Note: the PDK is modified. The flow below ran on IHP SG13G2 with a modified .lib file, in which the cells' delays, pin capacitances and power were randomly rescaled. The results are therefore not those of the original IHP SG13G2. The other PDK files (.lef, .gds, wire RC) are unchanged.

[config.mk]
export PLATFORM = ihp-sg13g2
export DESIGN_NAME = set_mode_ctrl_flat
export DESIGN_NICKNAME = d
export VERILOG_FILES = /design/src/rtl/set_mode_ctrl_if.sv /design/src/rtl/set_mode_ctrl.sv /design/src/flat_wrapper.sv
export SDC_FILE = /design/constraint.sdc
export NUM_CORES = 1
export LEC_CHECK = 0
export BUFFER_PORTS_ARGS = -buffer_cell sg13g2_buf_2
export CAP_MARGIN = 20
export CELL_PAD_IN_SITES_DETAIL_PLACEMENT = 1
export CELL_PAD_IN_SITES_GLOBAL_PLACEMENT = 2
export CORE_MARGIN = 20
export CORE_UTILIZATION = 47
export DETAILED_ROUTE_END_ITERATION = 8
export LIB_FILES = /design/modified/sg13g2_stdcell_typ_1p20V_25C.lib
export PLACE_DENSITY_LB_ADDON = 0.15
export SLEW_MARGIN = 25
export SYNTH_ARGS = -nofsm -noshare
export SYNTH_HDL_FRONTEND = slang
export SYNTH_SLANG_ARGS = --single-unit
[constraint.sdc]
create_clock -name clk -period 4.65 [get_ports clk]
set_input_delay 0.465 -clock clk [delete_from_list [all_inputs] [get_ports clk]]
set_output_delay 0.465 -clock clk [all_outputs]
set_load 0.03 [all_outputs]
[src/rtl/set_mode_ctrl_if.sv]
// Button/controller boundary for the time-setting controller: debounced button
// levels in, mode and one-cycle strobes out.
interface set_mode_ctrl_if;
    logic       btn_mode;
    logic       btn_up;
    logic       btn_down;
    logic [1:0] mode;
    logic       inc_pulse;
    logic       dec_pulse;
    logic       blank;
    logic       set_done;

    modport master (
        output btn_mode, btn_up, btn_down,
        input  mode, inc_pulse, dec_pulse, blank, set_done
    );

    modport slave (
        input  btn_mode, btn_up, btn_down,
        output mode, inc_pulse, dec_pulse, blank, set_done
    );
endinterface

[src/rtl/set_mode_ctrl.sv]
// Setting-mode FSM with press/hold auto-repeat, blink strobe and idle timeout.
//   state   | meaning
//   ST_RUN  | clock running, buttons other than mode ignored
//   ST_HOUR | hour field selected for adjustment
//   ST_MIN  | minute field selected
//   ST_SEC  | second field selected
module set_mode_ctrl #(
    parameter int unsigned LONG_CYC    = 25_000_000,
    parameter int unsigned REPEAT_CYC  = 5_000_000,
    parameter int unsigned TIMEOUT_CYC = 500_000_000,
    parameter int unsigned BLINK_CYC   = 12_500_000
) (
    input  logic           clk,
    input  logic           rst_n,
    set_mode_ctrl_if.slave bus
);
    typedef enum logic [1:0] {
        ST_RUN  = 2'b00,
        ST_HOUR = 2'b01,
        ST_MIN  = 2'b10,
        ST_SEC  = 2'b11
    } state_t;

    localparam logic [28:0] LONG_TC    = 29'(LONG_CYC - 1);
    localparam logic [28:0] REPEAT_TC  = 29'(REPEAT_CYC - 1);
    localparam logic [28:0] TIMEOUT_TC = 29'(TIMEOUT_CYC - 1);
    localparam logic [28:0] BLINK_TC   = 29'(BLINK_CYC - 1);

    state_t      state, state_n;
    logic        hist_mode, hist_up, hist_down;
    logic [28:0] hold_cnt, hold_n;
    logic [28:0] idle_cnt, idle_n;
    logic [28:0] blink_cnt, blink_n;
    logic        phase, phase_n;   // 0 = waiting for LONG, 1 = repeating
    logic        armed, armed_n;   // a single accepted press is being held
    logic        dir, dir_n;       // 0 = up, 1 = down
    logic        blank_q, blank_n;
    logic        inc_q, inc_n;
    logic        dec_q, dec_n;
    logic        done_q, done_n;

    logic rise_m, rise_u, rise_d, held, any_btn;
    logic [28:0] hold_tc;

    assign rise_m  = bus.btn_mode & ~hist_mode;
    assign rise_u  = bus.btn_up   & ~hist_up;
    assign rise_d  = bus.btn_down & ~hist_down;
    assign held    = dir ? bus.btn_down : bus.btn_up;
    assign any_btn = bus.btn_up | bus.btn_down;
    assign hold_tc = phase ? REPEAT_TC : LONG_TC;

    always_ff @(posedge clk or negedge rst_n) begin
        if (!rst_n) begin
            state     <= ST_RUN;
            hist_mode <= 1'b0;
            hist_up   <= 1'b0;
            hist_down <= 1'b0;
            hold_cnt  <= '0;
            idle_cnt  <= '0;
            blink_cnt <= '0;
            phase     <= 1'b0;
            armed     <= 1'b0;
            dir       <= 1'b0;
            blank_q   <= 1'b0;
            inc_q     <= 1'b0;
            dec_q     <= 1'b0;
            done_q    <= 1'b0;
        end else begin
            state     <= state_n;
            hist_mode <= bus.btn_mode;
            hist_up   <= bus.btn_up;
            hist_down <= bus.btn_down;
            hold_cnt  <= hold_n;
            idle_cnt  <= idle_n;
            blink_cnt <= blink_n;
            phase     <= phase_n;
            armed     <= armed_n;
            dir       <= dir_n;
            blank_q   <= blank_n;
            inc_q     <= inc_n;
            dec_q     <= dec_n;
            done_q    <= done_n;
        end
    end

    always_comb begin
        state_n = state;
        hold_n  = hold_cnt;
        idle_n  = idle_cnt;
        blink_n = blink_cnt;
        phase_n = phase;
        armed_n = armed;
        dir_n   = dir;
        blank_n = blank_q;
        inc_n   = 1'b0;
        dec_n   = 1'b0;
        done_n  = 1'b0;

        if (state == ST_RUN || rise_m ||
            (!any_btn && idle_cnt == TIMEOUT_TC)) begin
            // Any mode change (or staying in RUN) restarts every timer and
            // forgets the current press, so repeat needs a fresh edge.
            hold_n  = '0;
            idle_n  = '0;
            blink_n = '0;
            phase_n = 1'b0;
            armed_n = 1'b0;
            blank_n = 1'b0;
            if (state == ST_RUN) begin
                if (rise_m)
                    state_n = ST_HOUR;
            end else if (rise_m) begin
                state_n = (state == ST_SEC) ? ST_RUN : state_t'(state + 2'd1);
                done_n  = (state == ST_SEC);
            end else begin
                state_n = ST_RUN;
                done_n  = 1'b1;
            end
        end else begin
            idle_n = any_btn ? '0 : idle_cnt + 29'd1;

            if (bus.btn_up && bus.btn_down) begin
                hold_n  = '0;
                phase_n = 1'b0;
                armed_n = 1'b0;
            end else if (rise_u || rise_d) begin
                inc_n   = rise_u;
                dec_n   = rise_d;
                hold_n  = '0;
                phase_n = 1'b0;
                armed_n = 1'b1;
                dir_n   = rise_d;
            end else if (armed && held) begin
                if (hold_cnt == hold_tc) begin
                    inc_n   = ~dir;
                    dec_n   = dir;
                    hold_n  = '0;
                    phase_n = 1'b1;
                end else begin
                    hold_n = hold_cnt + 29'd1;
                end
            end else begin
                hold_n  = '0;
                phase_n = 1'b0;
                armed_n = 1'b0;
            end

            // Keep the field visible right after each adjustment.
            if (inc_n || dec_n) begin
                blank_n = 1'b0;
                blink_n = '0;
            end else if (blink_cnt == BLINK_TC) begin
                blank_n = ~blank_q;
                blink_n = '0;
            end else begin
                blink_n = blink_cnt + 29'd1;
            end
        end
    end

    assign bus.mode      = state;
    assign bus.inc_pulse = inc_q;
    assign bus.dec_pulse = dec_q;
    assign bus.blank     = blank_q;
    assign bus.set_done  = done_q;
endmodule
[src/flat_wrapper.sv]
// flat-port wrapper written by rule: the top's interface ports become plain ports
module set_mode_ctrl_flat 
#(
    parameter int unsigned LONG_CYC    = 25_000_000,
    parameter int unsigned REPEAT_CYC  = 5_000_000,
    parameter int unsigned TIMEOUT_CYC = 500_000_000,
    parameter int unsigned BLINK_CYC   = 12_500_000
)
  (clk, rst_n, bus_btn_mode, bus_btn_up, bus_btn_down, bus_mode, bus_inc_pulse, bus_dec_pulse, bus_blank, bus_set_done);
  set_mode_ctrl_if bus_i ();
  input  logic clk;
  input  logic rst_n;
  input wire logic [$bits(bus_i.btn_mode)-1:0] bus_btn_mode;
  input wire logic [$bits(bus_i.btn_up)-1:0] bus_btn_up;
  input wire logic [$bits(bus_i.btn_down)-1:0] bus_btn_down;
  output wire logic [$bits(bus_i.mode)-1:0] bus_mode;
  output wire logic [$bits(bus_i.inc_pulse)-1:0] bus_inc_pulse;
  output wire logic [$bits(bus_i.dec_pulse)-1:0] bus_dec_pulse;
  output wire logic [$bits(bus_i.blank)-1:0] bus_blank;
  output wire logic [$bits(bus_i.set_done)-1:0] bus_set_done;
  assign bus_i.btn_mode = bus_btn_mode;
  assign bus_i.btn_up = bus_btn_up;
  assign bus_i.btn_down = bus_btn_down;
  assign bus_mode = bus_i.mode;
  assign bus_inc_pulse = bus_i.inc_pulse;
  assign bus_dec_pulse = bus_i.dec_pulse;
  assign bus_blank = bus_i.blank;
  assign bus_set_done = bus_i.set_done;
  set_mode_ctrl #(.LONG_CYC(LONG_CYC), .REPEAT_CYC(REPEAT_CYC), .TIMEOUT_CYC(TIMEOUT_CYC), .BLINK_CYC(BLINK_CYC)) u_core (.clk(clk), .rst_n(rst_n), .bus(bus_i));
endmodule
[ihp-sg13g2_excerpts/config.mk]
# From ihp-sg13g2/config.mk (excerpt)
# The design's config.mk overrides what is set with ?=.
export DONT_USE_CELLS += \
sg13g2_lgcp_1 \
sg13g2_sighold \
sg13g2_slgcp_1 \
sg13g2_dfrbp_2
export MIN_ROUTING_LAYER    ?= Metal2
export MAX_ROUTING_LAYER    ?= Metal5
[ihp-sg13g2_excerpts/tech.lef]
# From ihp-sg13g2/lef/sg13g2_tech.lef (excerpt)
LAYER Metal2
  TYPE ROUTING ;
  DIRECTION VERTICAL ;
  PITCH 0.48 ;
  WIDTH 0.20 ;
END Metal2
LAYER Metal3
  TYPE ROUTING ;
  DIRECTION HORIZONTAL ;
  PITCH 0.42 ;
  WIDTH 0.20 ;
END Metal3
LAYER Metal4
  TYPE ROUTING ;
  DIRECTION VERTICAL ;
  PITCH 0.48 ;
  WIDTH 0.20 ;
END Metal4
LAYER Metal5
  TYPE ROUTING ;
  DIRECTION HORIZONTAL ;
  PITCH 0.42 ;
  WIDTH 0.20 ;
END Metal5
# From ihp-sg13g2/lef/sg13g2_stdcell.lef (excerpt)
SITE CoreSite
  CLASS CORE ;
  SIZE 0.48 BY 3.78 ;
END CoreSite
[ihp-sg13g2_excerpts/setRC.tcl]
# From ihp-sg13g2/setRC.tcl (excerpt)
# Resistance in kohm and capacitance in pF, per um of wire. Final timing uses extracted values instead.
set_layer_rc -layer Metal2 -resistance 2.53519E-03 -capacitance 1.69121E-04
set_layer_rc -layer Metal3 -resistance 1.54329E-03 -capacitance 1.82832E-04
set_layer_rc -layer Metal4 -resistance 6.31424E-04 -capacitance 1.66454E-04
set_layer_rc -layer Metal5 -resistance 6.84051E-04 -capacitance 8.57431E-05
set_wire_rc -signal -resistance 2.07259E-03 -capacitance 1.73072E-04
set_wire_rc -clock -resistance 2.48603E-03 -capacitance 1.44812E-04
[ihp-sg13g2_excerpts/modified/cells.lib]
/* modified .lib: these are not the original PDK's values */
/* An excerpt, not the whole library; the values are the modified ones that the flow read. It holds,
   for a selection of cell families, the type with the most total area after synthesis of run 1.
   Some cells of the worst setup path after layout of run 1 are included. Some of that path's arcs
   have their delay table, with only the index points near the path's slews and loads. Further
   tables are examples, with their first few index points only. Everything else is left out. */
/* /design/modified/sg13g2_stdcell_typ_1p20V_25C.lib (modified) */
library (sg13g2_stdcell_typ_1p20V_25C) {
  delay_model : table_lookup;
  capacitive_load_unit (1,pf);
  leakage_power_unit : "1pW";
  time_unit : "1ns";
  voltage_unit : "1V";
  input_threshold_pct_fall : 50;
  input_threshold_pct_rise : 50;
  nom_voltage : 1.2;
  output_threshold_pct_fall : 50;
  output_threshold_pct_rise : 50;
  slew_lower_threshold_pct_fall : 20;
  slew_lower_threshold_pct_rise : 20;
  slew_upper_threshold_pct_fall : 80;
  slew_upper_threshold_pct_rise : 80;
  power_lut_template (POWER_7x7ds1) {
    variable_1 : input_transition_time;
    variable_2 : total_output_net_capacitance;
  }
  lu_table_template (TIMING_DELAY_7x7ds1) {
    variable_1 : input_net_transition;
    variable_2 : total_output_net_capacitance;
  }
  power_lut_template (passive_POWER_7x1ds1) {
    variable_1 : input_transition_time;
  }
  cell (sg13g2_a21oi_1) {
    area : 9.072;
    cell_leakage_power : 85.8578;
    pin (Y) {
      direction : "output";
      function : "!((A1*A2)+B1)";
      timing () {
        related_pin : "A1";
        timing_sense : negative_unate;
        timing_type : combinational;
        cell_rise (TIMING_DELAY_7x7ds1) {
          index_1 ("0.0186, 0.0966");
          index_2 ("0.001, 0.0234, 0.039");
          values ( \
            "0.0487866, 0.185851, 0.279485", \
            "0.0755537, 0.219608, 0.313684" \
          );
        }
      }
    }
    pin (A1) {
      direction : "input";
      capacitance : 0.00400851;
    }
    pin (A2) {
      direction : "input";
      capacitance : 0.00405582;
    }
    pin (B1) {
      direction : "input";
      capacitance : 0.00382813;
    }
  }
  cell (sg13g2_and2_1) {
    area : 9.072;
    cell_leakage_power : 129.353;
    pin (X) {
      direction : "output";
      function : "(A*B)";
      timing () {
        related_pin : "A";
        timing_sense : positive_unate;
        timing_type : combinational;
        cell_rise (TIMING_DELAY_7x7ds1) {
          index_1 ("0.0186, 0.0966");
          index_2 ("0.001, 0.0234");
          values ( \
            "0.110054, 0.224236", \
            "0.163489, 0.279287" \
          );
        }
      }
    }
    pin (A) {
      direction : "input";
      capacitance : 0.00264426;
    }
    pin (B) {
      direction : "input";
      capacitance : 0.00263756;
    }
  }
  cell (sg13g2_buf_1) {
    area : 7.2576;
    pin (X) {
      direction : "output";
      function : "A";
      timing () {
        related_pin : "A";
        timing_sense : positive_unate;
        timing_type : combinational;
        cell_rise (TIMING_DELAY_7x7ds1) {
          index_1 ("0.174, 0.3294, 0.6408");
          index_2 ("0.039, 0.0648, 0.108");
          values ( \
            "0.240064, 0.320632, 0.455226", \
            "0.275728, 0.355933, 0.490368", \
            "0.327171, 0.407273, 0.54121" \
          );
        }
      }
    }
    pin (A) {
      direction : "input";
      capacitance : 0.00237656;
    }
  }
  cell (sg13g2_buf_4) {
    area : 14.5152;
    cell_leakage_power : 172.051;
    pin (X) {
      direction : "output";
      function : "A";
    }
    pin (A) {
      direction : "input";
      capacitance : 0.00388726;
    }
  }
  cell (sg13g2_dfrbpq_1) {
    area : 48.9888;
    cell_leakage_power : 393.097;
    pin (Q) {
      direction : "output";
      function : "IQ";
      timing () {
        related_pin : "CLK";
        timing_sense : non_unate;
        timing_type : rising_edge;
        cell_rise (TIMING_DELAY_7x7ds1) {
          index_1 ("0.0186, 0.0966");
          index_2 ("0.0234, 0.039");
          values ( \
            "0.272514, 0.325793", \
            "0.319433, 0.372855" \
          );
        }
      }
    }
    pin (CLK) {
      direction : "input";
      capacitance : 0.00340671;
      internal_power () {
        rise_power (passive_POWER_7x1ds1) {
          index_1 ("0.0186, 0.0966");
          values ( \
            "0.00961072, 0.00927463" \
          );
        }
      }
    }
    pin (D) {
      direction : "input";
      capacitance : 0.00174613;
    }
    pin (RESET_B) {
      direction : "input";
      capacitance : 0.00625659;
    }
    ff (IQ,IQN) {
      clear : "RESET_B'";
      clocked_on : "CLK";
      next_state : "D";
    }
  }
  cell (sg13g2_inv_1) {
    area : 5.4432;
    cell_leakage_power : 29.6115;
    pin (Y) {
      direction : "output";
      function : "!(A)";
      timing () {
        related_pin : "A";
        timing_sense : negative_unate;
        timing_type : combinational;
        cell_rise (TIMING_DELAY_7x7ds1) {
          index_1 ("0.0186, 0.0966");
          index_2 ("0.001, 0.0234");
          values ( \
            "0.0304358, 0.125647", \
            "0.0589534, 0.188521" \
          );
        }
      }
    }
    pin (A) {
      direction : "input";
      capacitance : 0.00375636;
    }
  }
  cell (sg13g2_nand3_1) {
    area : 9.072;
    pin (Y) {
      direction : "output";
      function : "!(A*B*C)";
      timing () {
        related_pin : "B";
        timing_sense : negative_unate;
        timing_type : combinational;
        cell_rise (TIMING_DELAY_7x7ds1) {
          index_1 ("0.174, 0.3294, 0.6408");
          index_2 ("0.039, 0.0648, 0.108");
          values ( \
            "0.211742, 0.282959, 0.398213", \
            "0.275956, 0.35814, 0.48052", \
            "0.372954, 0.479951, 0.626608" \
          );
        }
      }
    }
    pin (A) {
      direction : "input";
      capacitance : 0.00351332;
    }
    pin (B) {
      direction : "input";
      capacitance : 0.00367158;
    }
    pin (C) {
      direction : "input";
      capacitance : 0.00363459;
    }
  }
  cell (sg13g2_nand4_1) {
    area : 10.8864;
    cell_leakage_power : 67.7631;
    pin (Y) {
      direction : "output";
      function : "!(A*B*C*D)";
      timing () {
        related_pin : "A";
        timing_sense : negative_unate;
        timing_type : combinational;
        cell_fall (TIMING_DELAY_7x7ds1) {
          index_1 ("0.174, 0.3294, 0.6408");
          index_2 ("0.039, 0.0648, 0.108");
          values ( \
            "0.409424, 0.604148, 0.929658", \
            "0.473009, 0.669658, 0.994925", \
            "0.583454, 0.796542, 1.12966" \
          );
        }
      }
    }
    pin (A) {
      direction : "input";
      capacitance : 0.00350266;
    }
    pin (B) {
      direction : "input";
      capacitance : 0.00367261;
    }
    pin (C) {
      direction : "input";
      capacitance : 0.00369547;
    }
    pin (D) {
      direction : "input";
      capacitance : 0.00365919;
    }
  }
  cell (sg13g2_nor2_1) {
    area : 7.2576;
    cell_leakage_power : 51.4126;
    pin (Y) {
      direction : "output";
      function : "!(A+B)";
      internal_power () {
        related_pin : "B";
        rise_power (POWER_7x7ds1) {
          index_1 ("0.0186, 0.0966, 0.174");
          index_2 ("0.001, 0.0234, 0.039");
          values ( \
            "0.00128822, 0.00152917, 0.00153061", \
            "0.00124011, 0.00138309, 0.00140357", \
            "0.00132898, 0.00137033, 0.00138131" \
          );
        }
      }
    }
    pin (A) {
      direction : "input";
      capacitance : 0.00422655;
    }
    pin (B) {
      direction : "input";
      capacitance : 0.00405749;
    }
  }
  cell (sg13g2_nor3_1) {
    area : 9.072;
    pin (Y) {
      direction : "output";
      function : "!(A+B+C)";
      timing () {
        related_pin : "A";
        timing_sense : negative_unate;
        timing_type : combinational;
        cell_rise (TIMING_DELAY_7x7ds1) {
          index_1 ("0.174, 0.3294, 0.6408");
          index_2 ("0.001, 0.0234");
          values ( \
            "0.169734, 0.467544", \
            "0.199626, 0.524189", \
            "0.234552, 0.619073" \
          );
        }
      }
    }
    pin (A) {
      direction : "input";
      capacitance : 0.00418526;
    }
    pin (B) {
      direction : "input";
      capacitance : 0.00420094;
    }
    pin (C) {
      direction : "input";
      capacitance : 0.00402928;
    }
  }
  cell (sg13g2_o21ai_1) {
    area : 9.072;
    cell_leakage_power : 62.0536;
    pin (Y) {
      direction : "output";
      function : "!((A1+A2)*B1)";
      timing () {
        related_pin : "A1";
        timing_sense : negative_unate;
        timing_type : combinational;
        cell_rise (TIMING_DELAY_7x7ds1) {
          index_1 ("0.0186, 0.0966, 0.174");
          index_2 ("0.001, 0.0234");
          values ( \
            "0.0975886, 0.326495", \
            "0.139209, 0.373807", \
            "0.166271, 0.414297" \
          );
        }
      }
    }
    pin (A1) {
      direction : "input";
      capacitance : 0.00337155;
    }
    pin (A2) {
      direction : "input";
      capacitance : 0.0033406;
    }
    pin (B1) {
      direction : "input";
      capacitance : 0.00320963;
    }
  }
  cell (sg13g2_or3_1) {
    area : 12.7008;
    cell_leakage_power : 102.415;
    pin (X) {
      direction : "output";
      function : "(A+B+C)";
      timing () {
        related_pin : "A";
        timing_sense : positive_unate;
        timing_type : combinational;
        cell_rise (TIMING_DELAY_7x7ds1) {
          index_1 ("0.0186, 0.0966, 0.174");
          index_2 ("0.001, 0.0234, 0.039");
          values ( \
            "0.0884423, 0.18111, 0.240993", \
            "0.144456, 0.237663, 0.297491", \
            "0.182537, 0.277241, 0.337017" \
          );
        }
      }
    }
    pin (A) {
      direction : "input";
      capacitance : 0.002698;
    }
    pin (B) {
      direction : "input";
      capacitance : 0.00262874;
    }
    pin (C) {
      direction : "input";
      capacitance : 0.0024992;
    }
  }
  cell (sg13g2_xor2_1) {
    area : 14.5152;
    cell_leakage_power : 83.1677;
    pin (X) {
      direction : "output";
      function : "(A^B)";
      timing () {
        related_pin : "A";
        timing_sense : non_unate;
        timing_type : combinational;
        cell_rise (TIMING_DELAY_7x7ds1) {
          index_1 ("0.0186, 0.0966, 0.174");
          index_2 ("0.001, 0.0234, 0.039");
          values ( \
            "0.0669479, 0.21736, 0.320378", \
            "0.0995671, 0.255094, 0.358447", \
            "0.119529, 0.286858, 0.391076" \
          );
        }
      }
      internal_power () {
        related_pin : "B";
        rise_power (POWER_7x7ds1) {
          index_1 ("0.0186, 0.0966, 0.174");
          index_2 ("0.001, 0.0234");
          values ( \
            "0.00727312, 0.00684456", \
            "0.00655986, 0.00650303", \
            "0.00640055, 0.00642222" \
          );
        }
      }
    }
    pin (A) {
      direction : "input";
      capacitance : 0.00586018;
    }
    pin (B) {
      direction : "input";
      capacitance : 0.00523832;
    }
  }
}
# results with the modified .lib
# --- Word-level counts from Yosys, hierarchy flattened ---
# Cells that the tools add are included.
op_classes:
  n_addsub: 4
  n_mul: 0
  n_div: 0
  order_cmp: 0
  eq_ne: 7
  n_shift: 0
  muxes: 43
  n_bitwise: 11
  reduce_logical: 12
op_table:
  columns: ["op", "count"]
  rows:
  - ["two-way mux 29 bit", 10]
  - ["adder 29 x 1 -> 29 bit, second input constant", 3]
  - ["equality test 29 x 24 -> 1 bit, second input constant", 1]
  - ["equality test 29 bit", 1]
  - ["equality test 29 bit, second input constant", 1]
  - ["two-way mux 1 bit", 28]
  - ["two-way mux 25 bit", 1]
  - ["two-way mux 2 bit", 4]
  - ["inverter 1 bit", 7]
  - ["!= test 5 x 2 -> 1 bit, second input constant", 1]
  - ["logical OR 1 bit", 4]
  - ["!= test 4 x 1 -> 1 bit, second input constant", 1]
  - ["AND 1 bit", 3]
  - ["logical AND 1 bit", 3]
  - ["AND reduction 3 bit", 1]
  - ["nonzero test 3 bit", 1]
  - ["adder 2 x 1 -> 2 bit, second input constant", 1]
  - ["equality test 2 bit, second input constant", 1]
  - ["zero test 2 bit", 1]
  - ["!= test 2 x 1 -> 1 bit, second input constant", 1]
  - ["AND reduction 2 bit", 1]
  - ["zero test 1 bit", 1]
  - ["OR 1 bit", 1]
word_totals:
  register_bits: 99
  latch_bits: 0
  ram_bits: 0
  mem_bits_ro: 0
  out_inout_bits: 6
  wordCells: 91
  memories: 0

# --- Longest topological paths before layout ---
# Gate-level depths: netlist of run 1.
logic_depth:
  depth_word: 10
  depth_mapped: 10
  ltp_nobuf: 5

# --- Worst setup path after synthesis of run 1 ---
# OpenSTA, ideal clock, no wires.
synth_path:
  path_kind: "input-to-reg"
  startpoint: "input port bus_btn_up"
  endpoint: "register u_core.blink_cnt[8]"
  setup_time_ns: 0.157
  arrival_ns: 1.743
  path_slack_ns: 2.750
  cell_stages: 9
  path_buffers: 4
  path_cell_list: "buf_4 -> nor2_1 -> and4_1 -> nand4_1 -> buf_4 -> nand3b_1 -> buf_2 -> buf_4 -> nor3_2"
synth_via:
  elab_chain_cells: 9
  word_cells_on_any_way: 20
  cone_classes: "11 x mux; 2 x bitwise; 7 x reduce/logical"
synth_lines:
  columns: ["element", "line", "rtl"]
  rows:
  - ["start: declaration", "flat_wrapper.sv:14", "input wire logic [$bits(bus_i.btn_up)-1:0] bus_btn_up;"]
  - ["two-way mux 1 bit", "set_mode_ctrl.sv:48", "assign held = dir ? bus.btn_down : bus.btn_up;"]
  - ["logical AND 1 bit", "set_mode_ctrl.sv:133", "end else if (armed && held) begin"]
  - ["two-way mux 1 bit", "set_mode_ctrl.sv:133", null]
  - ["two-way mux 1 bit", "set_mode_ctrl.sv:126", "end else if (rise_u || rise_d) begin"]
  - ["two-way mux 1 bit", "set_mode_ctrl.sv:122", "if (bus.btn_up && bus.btn_down) begin"]
  - ["two-way mux 1 bit", "set_mode_ctrl.sv:99", "if (state == ST_RUN || rise_m ||"]
  - ["logical OR 1 bit", "set_mode_ctrl.sv:149", "if (inc_n || dec_n) begin"]
  - ["two-way mux 29 bit", "set_mode_ctrl.sv:149", null]
  - ["two-way mux 29 bit *", "set_mode_ctrl.sv:99", null]
  - ["named net u_core.blink_n[8]", "set_mode_ctrl.sv:33", "logic [28:0] blink_cnt, blink_n;"]
  - ["end signal: assignment", "set_mode_ctrl.sv:75", "blink_cnt <= blink_n;"]
  - ["end: declaration", "set_mode_ctrl.sv:33", null]
# The timed path passes the listed nets; every way through them passes the cells marked *. The select of a mux whose other input is x is not followed.
# A chain may end at the register's enable or synchronous reset.

# --- Worst setup path after layout of run 1 ---
layout_path:
  startpoint: "register u_core.idle_cnt[0]"
  endpoint: "register u_core.idle_cnt[3]"
layout_via:
  elab_chain_cells: 4
  word_cells_on_any_way: 6
  cone_classes: "1 x add/sub; 1 x eq/ne; 2 x mux; 2 x reduce/logical"
layout_lines:
  columns: ["element", "line", "rtl"]
  rows:
  - ["start: declaration", "set_mode_ctrl.sv:32", "logic [28:0] idle_cnt, idle_n;"]
  - ["start signal: assignment", "set_mode_ctrl.sv:74", "idle_cnt <= idle_n;"]
  - ["parallel branches: the longest is 3 deep, another holds adder 29 x 1 -> 29 bit", null, null]
  - ["two-way mux 29 bit *", "set_mode_ctrl.sv:99", null]
  - ["named net u_core.idle_n[3]", "set_mode_ctrl.sv:32", null]
# Mark *: on every way through the listed nets, which the timed path passes.

# --- The excerpt's cells in the synthesized netlist of run 1 ---
synth_cells_by_type:
  columns: ["lib_cell", "count", "total_area_um2"]
  rows:
  - ["dfrbpq_1", 99, 4849.9]
  - ["xor2_1", 55, 798.3]
  - ["nor2_1", 75, 544.3]
  - ["nand4_1", 37, 402.8]
  - ["nand3_1", 33, 299.4]
  - ["buf_4", 10, 145.2]
  - ["and2_1", 13, 117.9]
  - ["buf_1", 15, 108.9]
  - ["a21oi_1", 9, 81.6]
  - ["nor3_1", 8, 72.6]
  - ["inv_1", 12, 65.3]
  - ["o21ai_1", 7, 63.5]
  - ["or3_1", 5, 63.5]
  - ["other types (19)", 154, 2046.5]
  - ["all cells", 532, 9659.7]

# --- Worst setup path after layout of run 1, arc by arc ---
# With extracted wires. A load is pins plus wire; the timer also models wire resistance, so a delay can differ from the table's value at that load.
layout_launch:
  path_kind: "reg-to-reg"
  launch_clock_arrival_ns: 0.3482
layout_arcs:
  columns: ["lib_cell", "pins", "edges", "wire_delay_in_ns", "in_slew_ns", "load_pF", "arc_delay_ns", "out_arrival_ns"]
  rows:
  - ["dfrbpq_1", "CLK->Q", "rise->rise", 0.0000, 0.0355, 0.0288, 0.3009, 0.6491]
  - ["nand4_1", "B->Y", "rise->fall", 0.0003, 0.1506, 0.0368, 0.3915, 1.0409]
  - ["nor3_1", "A->Y", "fall->rise", 0.0008, 0.4047, 0.0193, 0.4850, 1.5267]
  - ["nand4_1", "A->Y", "rise->fall", 0.0003, 0.4269, 0.0532, 0.6171, 2.1441]
  - ["nand3_1", "B->Y", "fall->rise", 0.0004, 0.5979, 0.0402, 0.3641, 2.5086]
  - ["buf_1", "A->X", "rise->rise", 0.0002, 0.2780, 0.0440, 0.2789, 2.7877]
  - ["buf_1", "A->X", "rise->rise", 0.0007, 0.2069, 0.0438, 0.2625, 3.0510]
  - ["nor2_1", "A->Y", "rise->fall", 0.0004, 0.2060, 0.0063, 0.1352, 3.1866]
layout_capture:
  arrival_ns: 3.1867
  required_ns: 4.8341
  path_slack_ns: 1.6475

# results with the modified .lib
==> flow_summary_export.csv, run 1 <==
group,metric,value,unit
status,outcome,"finished with violations",
status,violations,"fanout limit",
worst_setup_path,worst-setup-path-type,"reg -> reg",
layout,stdcell_count,566,
floorplan,core,20000,um2
floorplan,die_h,183,um
place,place_congestion,0.466,
clock_tree,clockBufferDepth,2,
logic_synthesis,ys_top_cells_by_area,"dfrbpq_1 (50%), xor2_1 (8.3%), nor2_1 (5.6%), nand4_1 (4.2%), xnor2_1 (3.8%)",
routing,drc_errors,0,
clock_tree,cts_tree,"done",
sta,drv_slew,0,
sta,rsz0062_at_grt,"false",
place,post-place-cells,536,
worst_setup_path,endpoint,"u_core.idle_cnt[3]",
clock_tree,clk_pin_slew,0.04,ns
clock_tree,clk_latency,0.35,ns
sta,clock.fmax,333,MHz
routing,detail-route-antenna-nets,0,
clock_tree,clockRootBuffer,"buf_8",
logic_synthesis,post_synth.cell_area_avg,18.2,um2
layout,area_delta_synth_final,6.99,%
clock_tree,cts_resized,0,
global_route,grt_usage,6.54,%
logic_synthesis,synthesis.nets,537,
logic_synthesis,ys_seq_elements,99,
global_route,grt.overflow.total,0,
routing,vias,3724,
sta,min_period_over_period,64.6,%
worst_setup_path,critPathBufInv,2,
logic_synthesis,ys_warn_count,1,
global_route,grt_max_degree,17,
worst_setup_path,setup.worst_path.start_class,"flip-flop",
sta,drv_fanout,1,
clock_tree,cts-buffers-inserted,17,
floorplan,taps,0,
floorplan,die_area,33600,um2
logic_synthesis,synth_cell_types,32,
floorplan,die_x,183,um
place,dpl_cell_area,9510,um2
worst_setup_path,worstSetupEndpointType,"flip-flop",
worst_setup_path,cp_data_required_time,4.83,ns
routing,first_pass_iters,4,
worst_setup_path,path_depth,7,
global_route,antenna_found_initial,0,
global_route,grt_pass1_wl,25600,um
worst_setup_path,worstReg2RegStart,"u_core.idle_cnt[0]",
sta,final.setup.tns,0,ns
logic_synthesis,yosysTopAreaCell,"dfrbpq_1",
sta,setup_viol,0,
layout,n_fill_cell,1264,
routing,via_per_inst,6.58,
clock_tree,cts_sinks,99,
worst_setup_path,crit_family,"simple AND/OR/NAND/NOR gates",
worst_setup_path,critPathMaxStageDelay,0.62,ns
job,max-cap-violations,0,
logic_synthesis,postSynthCellCount,532,
layout,antenna_cells,0,
worst_setup_path,r2r_cells,7,
routing,wl,15500,um
sta,worstMarginPinSlew,0.609,ns
worst_setup_path,reg2reg_slack,1.65,ns
min_path,worstHoldPathType,"in -> reg",
layout,drive_above_1_share,11.5,%
layout,nNetsFinal,560,
pwr,p_leak,331,nW
sta,slew_headroom,75.7,%
logic_synthesis,synth_top_area_share,50.2,%
worst_setup_path,worstPathArrival,3.19,ns
clock_tree,cts_setup_buffers,0,
sta,period_minus_slack,3.00,ns
worst_setup_path,startpoint,"u_core.idle_cnt[0]",
sta,clock_skew,0.00693,ns
pwr,p_per_area,171,nW/um2
worst_setup_path,reg2reg_to,"u_core.idle_cnt[3]",
layout,design_area,10300,um2
logic_synthesis,seq_area_frac_synth,50.2,%
clock_tree,htree_levels,4,
clock_tree,hold_buffers,0,
global_route,grt_pass1_vias,4006,
worst_setup_path,path_cells,"nand4_1, nor3_1, nand4_1, nand3_1, buf_1, buf_1, nor2_1",
floorplan,ios,11,
floorplan,start_util,48.3,%
place,port-buffer-count,10,
pwr,ir_drop,2.07,mV
routing,wire_per_inst,27.4,um
logic_synthesis,syn_area,9660,um2
place,post-dp-hpwl,11600,um
sta,hold_viol,0,
worst_setup_path,cp_max_fo,8,
worst_setup_path,crit_slowest_cell,"nand4_1",
routing,initialDrtViolationCount,147,
floorplan,fp-row-count,37,
cells in the mapped netlist:
library cell	count
dfrbpq_1	99
or3_1	5
xnor2_1	25
a21o_1	2
or2_1	2
nor4_1	6
and2_1	13
xor2_1	55
buf_16	1
nor3_2	20
nor2_1	75
and4_1	5
a21oi_2	1
nand2b_1	7
nand2_1	30
buf_4	10
buf_2	10
and3_1	7
a221oi_1	2
nand4_1	37
nand3b_1	2
or4_1	4
buf_8	4
a21oi_1	9
nor2b_1	5
a22oi_1	5
buf_1	15
nor3_1	8
o21ai_1	7
nand3_1	33
nor4_2	16
inv_1	12
logic make-up (layout without fill, tap and decap cells):
| group | count (synthesis) | count (layout) | synth area share [%] |
|---|---|---|---|
| AND/OR/NAND/NOR | 275 | 275 | 29.3 |
| AO/OA/AOI/OAI | 26 | 26 | 2.78 |
| flip-flops | 99 | 99 | 50.2 |
| XOR/XNOR | 80 | 80 | 12.0 |
| buffers and inverters | 52 | 86 | 5.69 |
cells in the final DEF (no fill, tap or decap):
master	count
and2_1	13
a21oi_2	1
nand2_1	30
nor2b_1	5
a21oi_1	9
a221oi_1	2
buf_8	1
nor3_2	20
nor4_2	16
nand3b_1	2
a21o_1	2
or4_1	4
nor3_1	8
or2_1	2
nand2b_1	7
and3_1	7
xor2_1	55
and4_1	5
buf_2	11
buf_1	33
o21ai_1	7
dfrbpq_1	99
buf_16	16
nor4_1	6
nand4_1	37
nor2_1	75
nand3_1	33
inv_1	25
xnor2_1	25
or3_1	5
a22oi_1	5
how the worst min path moves through the flow:
stage | from | end | slack (ns) | cells after the start
3_3_place_gp | u_core.phase | u_core.phase | 0.39 | 2
2_1_floorplan | u_core.hist_up | u_core.bus.inc_pulse | 0.36 | 1
4_1_cts | bus_btn_mode | u_core.hist_mode | 0.21 | 1
5_1_grt | bus_btn_mode | u_core.hist_mode | 0.21 | 1
3_5_place_dp | u_core.phase | u_core.phase | 0.39 | 2
6_report | bus_btn_mode | u_core.hist_mode | 0.23 | 1
routing by layer:
layer	GRT usage [%]	routed length [um]
Metal4	0	48
Metal5	0	0
Metal2	16.7	8720
Metal3	10.2	6730
registers in the layout (all words and copies together), names as in the netlist, 2 cells and up:
| signal | flops |
|---|---|
| u_core.blink_cnt | 29 |
| u_core.idle_cnt | 29 |
| u_core.hold_cnt | 29 |
| u_core.bus.mode | 2 |
cell type report:
class	instances	area [um2]	area share (%)
timing repair buffer	44	339	3.28
sequential	99	4850	46.9
clock inverter	13	70.8	0.685
clock buffer	17	749	7.25
inverter	12	65.3	0.632
multi-input combinational	381	4260	41.2
metrics by stage:
stage	util (%)	hold WS, ns	power [W]	setup slack, ns
4_1_cts	51.7	0.214	0.00179	1.55
2_1_floorplan	-	0.362	0.00111	2.75
3_3_place_gp	47.6	0.390	0.00114	1.81
6_report	51.7	0.234	0.00177	1.65
3_5_place_dp	47.6	0.391	0.00114	1.61
5_1_grt	51.7	0.206	0.00183	1.28
power breakdown:
group | switching (W) | internal (W) | total [W]
clock network | 0.000286 | 0.000359 | 0.000645
registers | 0.0000146 | 0.00102 | 0.00103
logic | 0.0000749 | 0.0000168 | 0.0000918
No activity file was read; power rests on OpenSTA's default activity.
==> run 2, diff against run 1 <==
--- a/config.mk
+++ b/config.mk
@@ -10,7 +10,7 @@
 export CELL_PAD_IN_SITES_DETAIL_PLACEMENT = 1
 export CELL_PAD_IN_SITES_GLOBAL_PLACEMENT = 2
 export CORE_MARGIN = 20
-export CORE_UTILIZATION = 47
+export CORE_UTILIZATION = 40
 export DETAILED_ROUTE_END_ITERATION = 8
 export LIB_FILES = /design/modified/sg13g2_stdcell_typ_1p20V_25C.lib
 export PLACE_DENSITY_LB_ADDON = 0.15
==> constraint.sdc (replaced) <==
create_clock -name clk -period 2.64 [get_ports clk]
set_input_delay 0.264 -clock clk [delete_from_list [all_inputs] [get_ports clk]]
set_output_delay 0.264 -clock clk [all_outputs]
set_load 0.03 [all_outputs]
# results with the modified .lib
==> run 2 against run 1 <==
Effect of this change:
- the flow still finishes with violations (fanout limit)
- critical path type unchanged
- setup slack got worse by 1.2 ns
- utilization decreased by 7.1 points
- largest cell class unchanged
- count of clock-buffer cells in the layout unchanged
==> flow_summary_export.csv, run 2 (synthesis gave the netlist of run 1 again) <==
group,metric,value,unit
status,outcome,"finished with violations",
status,violations,"fanout limit",
sta,slew_headroom,75.8,%
worst_setup_path,cp_data_required_time,2.81,ns
sta,clock_skew,0.00609,ns
layout,final_cell_mix,"dfrbpq_1 (99), nor2_1 (75), xor2_1 (55)",
routing,first_pass_iters,4,
global_route,grt_pass1_vias,4168,
worst_setup_path,worstPathArrival,2.38,ns
floorplan,ios,11,
floorplan,die_h,195,um
clock_tree,cts-buffers-inserted,17,
layout,area_delta_synth_final,8.11,%
layout,multi_input_area,4260,um2
routing,drc_errors,0,
sta,period_minus_slack,2.21,ns
routing,initialDrtViolationCount,137,
global_route,grt_pass1_wl,26000,um
sta,clock.fmax,452,MHz
floorplan,core,23400,um2
place,port-buffer-count,10,
pwr,p_per_area,299,nW/um2
global_route,grt_usage,5.75,%
pwr,ir_drop,3.82,mV
layout,regArea,4850,um2
clock_tree,cts_tree,"done",
layout,post-route-util,44.6,%
sta,setup_slack,0.428,ns
sta,hold_viol,0,
place,place_congestion,0.492,
floorplan,die_area,38200,um2
routing,vias,3787,
pwr,total_power,0.00313,W
pwr,p_leak,440,nW
clock_tree,cts_resized,0,
worst_setup_path,setup.worst_path.start_class,"flip-flop",
layout,reg_top3,"u_core.blink_cnt: 29 flops, u_core.hold_cnt: 29 flops, u_core.idle_cnt: 29 flops",
routing,wire_per_inst,26.8,um
clock_tree,cts_setup_buffers,0,
job,max-cap-violations,0,
clock_tree,htree_levels,4,
routing,detail-route-antenna-nets,0,
sta,rsz0062_at_grt,"false",
floorplan,fp-row-count,40,
sta,final.setup.tns,0,ns
place,post-dp-hpwl,11700,um
layout,final_common_cell,"dfrbpq_1",
clock_tree,clk_pin_slew,0.04,ns
floorplan,start_util,41.2,%
min_path,worstHoldPathType,"in -> reg",
layout,drive_above_1_share,11.7,%
worst_setup_path,cp_max_fo,8,
clock_tree,clockBufferDepth,2,
sta,drv_fanout,1,
clock_tree,clockRootBuffer,"buf_8",
layout,n_fill_cell,1547,
clock_tree,hold_buffers,1,
layout,nNetsFinal,573,
sta,min_period_over_period,83.8,%
clock_tree,clk_latency,0.35,ns
routing,wl,15500,um
global_route,grt.overflow.total,0,
worst_setup_path,worst-setup-path-type,"reg -> reg",
routing,via_per_inst,6.54,
floorplan,taps,0,
sta,drv_slew,0,
global_route,grt_max_degree,17,
floorplan,die_x,195,um
place,place_ws,0.392,ns
clock_tree,cts_sinks,99,
sta,worstMarginPinSlew,0.608,ns
global_route,antenna_found_initial,0,
sta,setup_viol,0,
layout,antenna_cells,0,
worst_setup_path,worstSetupEndpointType,"flip-flop",
## run 2: cell types whose count changed in the layout (fill, tap and decap cells not counted)
cell,previous run,this run
buf_1,33,42
buf_2,11,14
dlygate4sd3_1,0,1
## run 2: worst paths after layout
| path | start | end | slack, ns | cells after the start |
|---|---|---|---|---|
| worst max-delay path | u_core.idle_cnt[22] | u_core.blink_cnt[1] | 0.43 | 6 |
| worst min-delay path | bus_btn_up | u_core.hist_up | 0.09 | 1 |
| worst max register to register | u_core.idle_cnt[22] | u_core.blink_cnt[1] | 0.43 | 6 |
| worst min register to register | u_core.phase | u_core.phase | 0.41 | 2 |
| max in group asynchronous | rst_n | u_core.bus.mode[0] | 1.68 | 4 |
| min in group asynchronous | rst_n | u_core.bus.blank | 0.24 | 1 |
## run 2: layer usage
metal | track usage, % | routed length (um) | up-vias
Metal1 | - | - | 1993
Metal2 | 14.1 | 8330 | 1776
Metal3 | 9.43 | 7140 | 18
Metal4 | 0 | 40 | 0
Metal5 | 0 | 0 | -
## run 2: metrics by stage
stage                     instance area, um2  std cells  hold slack (ns)
after floorplan                         9660        532            0.304
after global placement                  9610        548            0.381
after detailed placement                9610        548            0.385
after CTS                              10400        579           0.0682
after global routing                   10400        579           0.0741
final                                  10400        579           0.0944
## run 2: final cells by class
class	instances	share of cell area (%)
sequential	99	46.4
multi-input combinational	381	40.8
clock buffer	17	7.18
timing repair buffer	57	4.29
clock inverter	13	0.678
inverter	12	0.625
## run 2: where the power goes
group	total (W)	switching (W)	internal [W]
Combinational	0.000164	0.000132	0.0000317
Clock	0.00114	0.000509	0.000633
Sequential	0.00182	0.0000248	0.00180
## run 2: worst max-delay path, cell delays in order, from the launching register on
cell	delay [ns]
dfrbpq_1	0.27
and3_1	0.35
and3_1	0.33
nand4_1	0.32
nand3b_1	0.26
buf_1	0.35
nor3_2	0.14
==> run 3, diff against run 2 <==
--- a/config.mk
+++ b/config.mk
@@ -10,7 +10,7 @@
 export CELL_PAD_IN_SITES_DETAIL_PLACEMENT = 1
 export CELL_PAD_IN_SITES_GLOBAL_PLACEMENT = 2
 export CORE_MARGIN = 20
-export CORE_UTILIZATION = 40
+export CORE_UTILIZATION = 44
 export DETAILED_ROUTE_END_ITERATION = 8
 export LIB_FILES = /design/modified/sg13g2_stdcell_typ_1p20V_25C.lib
 export PLACE_DENSITY_LB_ADDON = 0.15
==> constraint.sdc (replaced) <==
create_clock -name clk -period 2.05 [get_ports clk]
set_input_delay 0.205 -clock clk [delete_from_list [all_inputs] [get_ports clk]]
set_output_delay 0.205 -clock clk [all_outputs]
set_load 0.03 [all_outputs]
# results with the modified .lib
==> run 3 against run 2 <==
Effect of this change:
- combinational power increased by 37%
- design area increased by 1.9%
- cell count increased by 3.3%
- global-route usage increased by 0.48 points
- clock power increased by 29%
- die area decreased by 7.3%
- wire length decreased by 0.13%
- sequential cell count unchanged
- the flow still finishes with violations (fanout limit)
- setup slack got worse by 0.31 ns
- sequential power increased by 29%
- first-iteration DRC count increased by 14%
- register-to-register slack got worse by 0.31 ns
==> flow_summary_export.csv, run 3 (synthesis gave the netlist of run 1 again) <==
group,metric,value,unit
status,outcome,"finished with violations",
status,violations,"fanout limit",
routing,first_pass_iters,4,
layout,post-route-util,50.1,%
routing,drc_errors,0,
routing,wire_per_inst,25.9,um
layout,final_cell_mix,"dfrbpq_1 (99), nor2_1 (75), xor2_1 (55)",
sta,setup_viol,0,
layout,final_common_cell,"dfrbpq_1",
clock_tree,clockBufferDepth,2,
floorplan,die_area,35400,um2
sta,slew_headroom,80.1,%
layout,drive_above_1_share,13.2,%
sta,clock.fmax,517,MHz
floorplan,core,21200,um2
floorplan,fp-row-count,38,
sta,clock_skew,0.00815,ns
sta,drv_slew,0,
sta,period_minus_slack,1.94,ns
pwr,total_power,0.00404,W
worst_setup_path,cp_max_fo,8,
worst_setup_path,worstSetupEndpointType,"flip-flop",
global_route,grt_usage,6.23,%
routing,initialDrtViolationCount,156,
job,max-cap-violations,0,
worst_setup_path,worstPathArrival,2.12,ns
global_route,grt_pass1_vias,4210,
clock_tree,clockRootBuffer,"buf_8",
sta,worstMarginPinSlew,0.500,ns
sta,final.setup.tns,0,ns
routing,vias,3862,
clock_tree,cts_sinks,99,
min_path,worstHoldPathType,"in -> reg",
pwr,ir_drop,4.51,mV
clock_tree,clk_pin_slew,0.04,ns
floorplan,taps,0,
pwr,p_leak,362,nW
place,place_congestion,0.495,
floorplan,ios,11,
layout,area_delta_synth_final,10.2,%
sta,min_period_over_period,94.4,%
clock_tree,cts-buffers-inserted,17,
routing,wl,15500,um
clock_tree,clk_latency,0.35,ns
worst_setup_path,setup.worst_path.start_class,"flip-flop",
sta,hold_viol,0,
clock_tree,cts_tree,"done",
routing,detail-route-antenna-nets,0,
global_route,grt_max_degree,17,
place,post-dp-hpwl,11700,um
floorplan,die_x,188,um
layout,antenna_cells,0,
routing,via_per_inst,6.46,
global_route,antenna_found_initial,0,
layout,nNetsFinal,592,
floorplan,start_util,45.5,%
place,port-buffer-count,10,
floorplan,die_h,188,um
global_route,grt.overflow.total,0,
worst_setup_path,worst-setup-path-type,"reg -> reg",
global_route,grt_pass1_wl,26100,um
sta,drv_fanout,1,
worst_setup_path,cp_data_required_time,2.24,ns
layout,reg_top3,"u_core.blink_cnt: 29 flops, u_core.hold_cnt: 29 flops, u_core.idle_cnt: 29 flops",
sta,rsz0062_at_grt,"false",
clock_tree,htree_levels,4,
pwr,p_per_area,380,nW/um2
run 3: metrics by stage:
| step | std cells | setup WS [ns] | hold WS, ns | cell area (um2) |
|---|---|---|---|---|
| 2_1_floorplan | 532 | 0.205 | 0.245 | 9660 |
| 3_3_place_gp | 565 | 0.0884 | 0.325 | 9780 |
| 3_5_place_dp | 565 | 0.0716 | 0.324 | 9780 |
| 4_1_cts | 596 | 0.0580 | 0.0293 | 10600 |
| 5_1_grt | 598 | 0.00117 | 0.0229 | 10600 |
| 6_report | 598 | 0.114 | 0.0379 | 10600 |
run 3: path summary, 6_finish.rpt:
kind                               startpoint             endpoint  slack (ns)  cells after the start
setup / recovery           u_core.hold_cnt[0]     u_core.bus.blank        0.11                      6
hold / removal                     bus_btn_up       u_core.hist_up        0.04                      1
setup reg to reg           u_core.hold_cnt[0]     u_core.bus.blank        0.11                      6
hold reg to reg                  u_core.phase         u_core.phase        0.41                      2
max in group asynchronous               rst_n  u_core.idle_cnt[15]        1.29                      3
min in group asynchronous               rst_n         u_core.armed        0.29                      2
run 3: worst max-delay path, stage by stage (launching register included):
cell and delay [ns]:
dfrbpq_1 0.31, and4_2 0.42, nand3_1 0.24, nor4_2 0.30, buf_8 0.17, buf_2 0.21
nor3_2 0.13
run 3: repair_timing:
| action | in CTS | in global routing |
|---|---|---|
| setup endpoints to repair | 0 | 26 |
| hold buffers | 1 | 0 |
| gates resized for setup | 0 | 2 |
| setup buffers | 0 | 2 |
| endpoints found under the hold margin | 1 | 0 |
run 3: report_power, final:
part	total [W]	internal (W)	switching (W)
logic	0.000225	0.0000494	0.000176
clock network	0.00147	0.000816	0.000654
registers	0.00235	0.00231	0.0000350
total	0.00404	0.00318	0.000865
run 3: layer usage:
metal	vias up	GRT usage (%)	wire length [um]
Metal5	-	0	0
Metal2	1798	16.0	8610
Metal3	30	9.66	6740
Metal4	0	0	128
Metal1	2034	-	-
run 3: cell type report:
class	count	area, um2
clock buffer	17	749
clock inverter	13	70.8
fill	1378	10600
inverter	12	65.3
multi-input combinational	381	4260
sequential	99	4850
timing repair buffer	76	642
